<file path="src/rtl/memory_access_stage.sv">
// RV32I memory stage: formats stores and extends loads on a handshaked data port.
// It stalls while an access is outstanding and holds the M->W pipeline register.
module memory_access_stage #(
    parameter int DATA_WIDTH             = 32,
    parameter int REG_FILE_ADDRESS_WIDTH = 5,
    parameter int TIMEOUT_CYCLES         = 255
) (
    input  logic                              clk,
    input  logic                              rst,
    input  logic                              RegWriteM,
    input  logic [1:0]                        ResultSrcM,
    input  logic                              MemWriteM,
    input  logic [DATA_WIDTH-1:0]             ALUResultM,
    input  logic [DATA_WIDTH-1:0]             WriteDataM,
    input  logic [REG_FILE_ADDRESS_WIDTH-1:0] RdM,
    input  logic [DATA_WIDTH-1:0]             PCPlus4M,
    input  logic [2:0]                        AddressingControlM,
    output logic                              mem_req,
    output logic                              mem_we,
    output logic [DATA_WIDTH-1:0]             mem_addr,
    output logic [DATA_WIDTH-1:0]             mem_wdata,
    output logic [3:0]                        mem_be,
    input  logic [DATA_WIDTH-1:0]             mem_rdata,
    input  logic                              mem_ack,
    output logic                              StallM,
    output logic                              RegWriteW,
    output logic [1:0]                        ResultSrcW,
    output logic [DATA_WIDTH-1:0]             ALUResultW,
    output logic [DATA_WIDTH-1:0]             ReadDataW,
    output logic [REG_FILE_ADDRESS_WIDTH-1:0] RdW,
    output logic [DATA_WIDTH-1:0]             PCPlus4W,
    output logic                              MemFaultW
);

    localparam int CNT_W = $clog2(TIMEOUT_CYCLES + 1);
    localparam logic [CNT_W-1:0] CNT_LAST = CNT_W'(TIMEOUT_CYCLES - 1);

    typedef enum logic {S_IDLE, S_WAIT} state_t;

    state_t           state;
    logic [CNT_W-1:0] cnt;

    logic       is_load;
    logic       access;
    logic [1:0] off;
    logic       illegal;
    logic       misaligned;
    logic       fault;
    logic       timeout;
    logic [DATA_WIDTH-1:0] load_data;

    function automatic logic [3:0] store_be(input logic [2:0] f3, input logic [1:0] o);
        case (f3)
            3'b000:  store_be = 4'b0001 << o;
            3'b001:  store_be = 4'b0011 << o;
            3'b010:  store_be = 4'b1111;
            default: store_be = 4'b0000;
        endcase
    endfunction

    function automatic logic [31:0] store_data(input logic [2:0] f3, input logic [31:0] wd);
        case (f3)
            3'b000:  store_data = {4{wd[7:0]}};
            3'b001:  store_data = {2{wd[15:0]}};
            default: store_data = wd;
        endcase
    endfunction

    function automatic logic [31:0] load_extend(input logic [2:0] f3, input logic [1:0] o,
                                                input logic [31:0] rd);
        logic signed [7:0]  b;
        logic signed [15:0] h;
        case (o)
            2'd0:    b = rd[7:0];
            2'd1:    b = rd[15:8];
            2'd2:    b = rd[23:16];
            default: b = rd[31:24];
        endcase
        h = o[1] ? rd[31:16] : rd[15:0];
        case (f3)
            3'b000:  load_extend = {{24{b[7]}}, b};
            3'b100:  load_extend = {24'd0, b};
            3'b001:  load_extend = {{16{h[15]}}, h};
            3'b101:  load_extend = {16'd0, h};
            default: load_extend = rd;
        endcase
    endfunction

    always_comb begin
        is_load    = (ResultSrcM == 2'b01);
        access     = MemWriteM | is_load;
        off        = ALUResultM[1:0];
        illegal    = !(AddressingControlM inside {3'b000, 3'b001, 3'b010, 3'b100, 3'b101}) ||
                     (AddressingControlM[2] && MemWriteM);
        misaligned = (AddressingControlM[1:0] == 2'b01 && off[0]) ||
                     (AddressingControlM == 3'b010 && off != 2'b00);
        fault      = access & (illegal | misaligned);
        // Reset drops the request at once, even with an access still on the inputs.
        mem_req    = access & ~fault & ~rst;
        timeout    = (state == S_WAIT) & ~mem_ack & (cnt == CNT_LAST);
        StallM     = mem_req & ~mem_ack & ~timeout;
        mem_we     = MemWriteM;
        mem_addr   = {ALUResultM[DATA_WIDTH-1:2], 2'b00};
        mem_wdata  = store_data(AddressingControlM, WriteDataM);
        mem_be     = (MemWriteM && !fault) ? store_be(AddressingControlM, off) : 4'b0000;
        load_data  = load_extend(AddressingControlM, off, mem_rdata);
    end

    always_ff @(posedge clk or posedge rst) begin
        if (rst) begin
            state <= S_IDLE;
            cnt   <= '0;
        end else begin
            case (state)
                S_IDLE: begin
                    if (mem_req && !mem_ack) begin
                        state <= S_WAIT;
                        cnt   <= '0;
                    end
                end
                default: begin
                    if (mem_ack || timeout) state <= S_IDLE;
                    else                    cnt   <= cnt + 1'b1;
                end
            endcase
        end
    end

    // M->W register: bubbles during stalls, fault flag on bad access or timeout.
    always_ff @(posedge clk or posedge rst) begin
        if (rst) begin
            RegWriteW  <= 1'b0;
            ResultSrcW <= 2'b00;
            ALUResultW <= '0;
            ReadDataW  <= '0;
            RdW        <= '0;
            PCPlus4W   <= '0;
            MemFaultW  <= 1'b0;
        end else if (StallM) begin
            RegWriteW  <= 1'b0;
            ResultSrcW <= 2'b00;
            ALUResultW <= '0;
            ReadDataW  <= '0;
            RdW        <= '0;
            PCPlus4W   <= '0;
            MemFaultW  <= 1'b0;
        end else begin
            ResultSrcW <= ResultSrcM;
            ALUResultW <= ALUResultM;
            RdW        <= RdM;
            PCPlus4W   <= PCPlus4M;
            if (fault || timeout) begin
                RegWriteW <= 1'b0;
                ReadDataW <= '0;
                MemFaultW <= 1'b1;
            end else begin
                RegWriteW <= RegWriteM;
                ReadDataW <= (mem_req && mem_ack) ? load_data : '0;
                MemFaultW <= 1'b0;
            end
        end
    end

endmodule

</file>
<file path="config.mk">
export PLATFORM = asap7
export DESIGN_NAME = memory_access_stage
export DESIGN_NICKNAME = d
export VERILOG_FILES = /design/src/rtl/memory_access_stage.sv
export SDC_FILE = /design/constraint.sdc
export NUM_CORES = 1
export LEC_CHECK = 0
export BUFFER_PORTS_ARGS = -buffer_cell BUFx2_ASAP7_75t_R
export CORE_MARGIN = 1.5
export CORE_UTILIZATION = 54
export CORNER = TC
export CTS_BUF_LIST = BUFx8_ASAP7_75t_R
export DETAILED_ROUTE_END_ITERATION = 7
export GPL_TIMING_DRIVEN = 0
export PLACE_DENSITY = 0.95
export SYNTH_ARGS = -nofsm -noshare
export SYNTH_HDL_FRONTEND = slang
export SYNTH_SLANG_ARGS = --single-unit
</file>
<file path="constraint.sdc">
# times in ps, capacitances in fF
create_clock -name clk -period 790 [get_ports clk]
set_clock_uncertainty 10 [all_clocks]
set_input_delay 118.5 -clock clk [delete_from_list [all_inputs] [get_ports clk]]
set_output_delay 118.5 -clock clk [all_outputs]
set_load 2 [all_outputs]
</file>
==> results.md <==
- Gpl congestion: 0.600
- Setup slack at placement: 295 ps
- Pwr/cell area: 3180 nW/um^2
- Worst VDD drop: 1.97 mV
- Period utilization: 0.641
- Drt total wl: 2790 um
- Type of origin of the critical path: register
- Die height: 16.0 um
- Mapped Area: 91.0 um^2
- Clock Sinks: 114
- Max Buffers Root-to-Sink: 2
- Core area: 164 um^2
- Synthesis-stage register bit count: 114
- Crit path DAT: 378 ps
- Final WS setup: 283 ps
- Netlist cell types: 34
- Hold-fix buffer count after cts: 0
- Max-Cap Viols: 0
- Crit Path Class: register to primary output
- Placed insts: 1174
- Power consumption: 0.405 mW
- P_int: 0.270 mW
- Gr ovfl total: 0
- Fmax: 1.97 GHz
- Crit-path max FO: 10
- Final Max Slew Viols: 0
- Average wire per standard cell: 2.32 um
- Cell count of the worst hold path: 3
- Final std cells w/o fill: 1206
- Drt first pass iters: 4
- Gate power share: 0.264
- Slew @ Worst Pin: 83.4 ps
- Port bufs: 313
- Sequential area share after synthesis: 0.475
- First-pass GRT wire length: 4140 um
- CTS clock-pin slew for the worst setup and hold paths: 17 ps
- Skew-Pair Late Insertion Delay: 63 ps
- Post-CTS Setup Inserts: 0
- Leak Pwr: 99.5 nW
- Largest net degree at the start of global routing: 51
- Post-CTS sizing: 0
- Register share of total power: 0.341
- Row count: 47
- Die Area: 255 um^2
- Switching fraction of total power: 0.334
- Final net count: 1242
- Post-Syn Instances: 651
- Crit. End Element: primary output
- DRC Markers: 0
- Final Setup Violations: 0
- Via count: 7505
- NetSw: 0.135 mW
- Routed vias/inst: 6.22
- # IOs: 319
- Iter 0 DRT Violations: 256
- CTS tree: done
- Vias in the first global route: 7129
- Reg2Reg Depth: 7
- Num CTS Buffers: 17
- Status: complete, no violations
- H-tree depth: 4
- Min-delay worst type: input pin to register
- Global-route total usage across every layer: 0.130
- Area Overhead vs Synth: 39.7%
- Layout Utilization: 0.773
- Die Wd: 16.0 um
- ANT cells: 0
- Yosys warnings: 1
- Synth Area per Inst: 0.140 um^2
- Clock power frac: 0.395
- RSZ-0062 raised after global routing: no
- Ratio of cells with drive above 1 in the final layout: 0.544
- Relative slew slack: 0.739
- Period minus WS final: 507 ps
- Final hold vios: 0
- Setup TNS Final: 0 ps
- Worst endpoint required time: 662 ps
- CTS root buf: BUFx8
- DP HPWL: 2280 um
- Initial core utilization: 0.554
- ANT nets after route: 0
## layout by cell type (no fill, tap or decap), types with 2 or more instances in the layout
cell	synthesis	layout
BUFx2	65	378
INVx1	144	144
DFFASRHQNx1	114	114
TIEHIx1	1	114
AND2x4	69	69
AND2x2	51	51
AO21x1	48	48
OA21x2	40	40
BUFx8	0	17
NOR2x1	16	16
AO22x1	14	14
NAND2x1	14	14
OR3x1	13	13
AND3x1	13	13
OA211x2	9	9
BUFx12f	8	8
AO222x2	6	6
INVx3	0	4
INVx5	0	4
OR4x1	3	3
OAI21x1	3	3
INVx2	1	3
OR2x2	3	3
BUFx6f	2	2
AOI21x1	2	2
TIELOx1	1	2
INVx6	0	2
CKINVDCx5p33	0	2
BUFx24	0	2
## critical path, stage by stage, from the launching register on
cell and delay (ps):
DFFASRHQNx1 75, OR4x1 44, OR5x2 69, OAI21x1 19, OR2x2 26, BUFx12f 23, BUFx12f 23, INVx1 9
BUFx2 22
## area by class of cell
| type | instances | area [um^2] |
|---|---|---|
| buffer | 75 | 7.13 |
| tie | 116 | 5.07 |
| sequential | 114 | 43.2 |
| clock inverter | 15 | 1.75 |
| multi-input combinational | 315 | 34.2 |
| inverter | 145 | 6.39 |
| tap | 94 | 2.74 |
| fill | 672 | 37.3 |
| timing repair buffer | 315 | 23.7 |
| clock buffer | 17 | 2.97 |
## metal layers
metal	vias up	GRT usage	wire, um
M1	2741	-	-
M2	3872	0.251	848
M3	759	0.263	1330
M4	131	0.0819	480
M5	2	0.0430	137
M6	0	0	0
M7	-	0	0
## cells in the mapped netlist, drive strengths merged
cell type	count	area, um^2
INV	145	6.36
AND2	120	14.5
DFFASRHQN	114	43.2
BUF	75	7.13
AO21	48	4.20
OA21	40	4.08
NOR2	16	1.40
AO22	14	1.84
NAND2	14	1.22
AND3	13	1.14
OR3	13	1.14
OA211	9	1.05
AO222	6	1.05
OR4	4	0.423
OAI21	3	0.350
OR2	3	0.262
AOI21	2	0.233
OR5	2	0.248
AND4	1	0.102
AND5	1	0.117
AO221	1	0.146
AO32	1	0.117
AOI22	1	0.146
NOR3	1	0.160
OA22	1	0.146
TIEHI	1	0.0437
TIELO	1	0.0437
XNOR2	1	0.160
## path summary, 6_finish.rpt
path | start | end | slack, ps
max | cnt[3] | StallM | 283
min | RegWriteM | RegWriteW | 61
max reg2reg | cnt[3] | ALUResultW[6] | 453
min reg2reg | cnt[0] | cnt[0] | 63
max in group asynchronous | rst | ALUResultW[4] | 614
min in group asynchronous | rst | cnt[4] | 64
## power by group through the flow
stage	clock network [mW]	registers [mW]	logic, mW
after floorplan	0	0.140	0.0661
after global placement	0	0.141	0.102
after detailed placement	0	0.141	0.106
after CTS	0.160	0.138	0.106
after global routing	0.166	0.138	0.111
final	0.160	0.138	0.107
## per-stage QoR
stage	area, um^2	hold WS [ps]
after floorplan	96.0	57.0
after global placement	122	62.3
after detailed placement	122	62.5
after CTS	127	62.0
after global routing	127	59.9
final	127	61.3
## cells by family after synthesis
kind of cell / after synthesis / synth area share
AOI/OAI and AO/OA: 126 / 0.147
and+or+nand+nor: 188 / 0.228
DFF: 114 / 0.475
buffers and inverters: 220 / 0.148
other: 2 / 0.000961
xor gates and xnor gates: 1 / 0.00176
## registers in the layout, summed over array words and instances (netlist names)
| name | count |
|---|---|
| RdW | 5 |
| cnt | 8 |
| state | 1 |
| PCPlus4W | 32 |
| ResultSrcW | 2 |
| RegWriteW | 1 |
| MemFaultW | 1 |
| ALUResultW | 32 |
| ReadDataW | 32 |
Note: power is estimated with default switching activity, not from simulation.
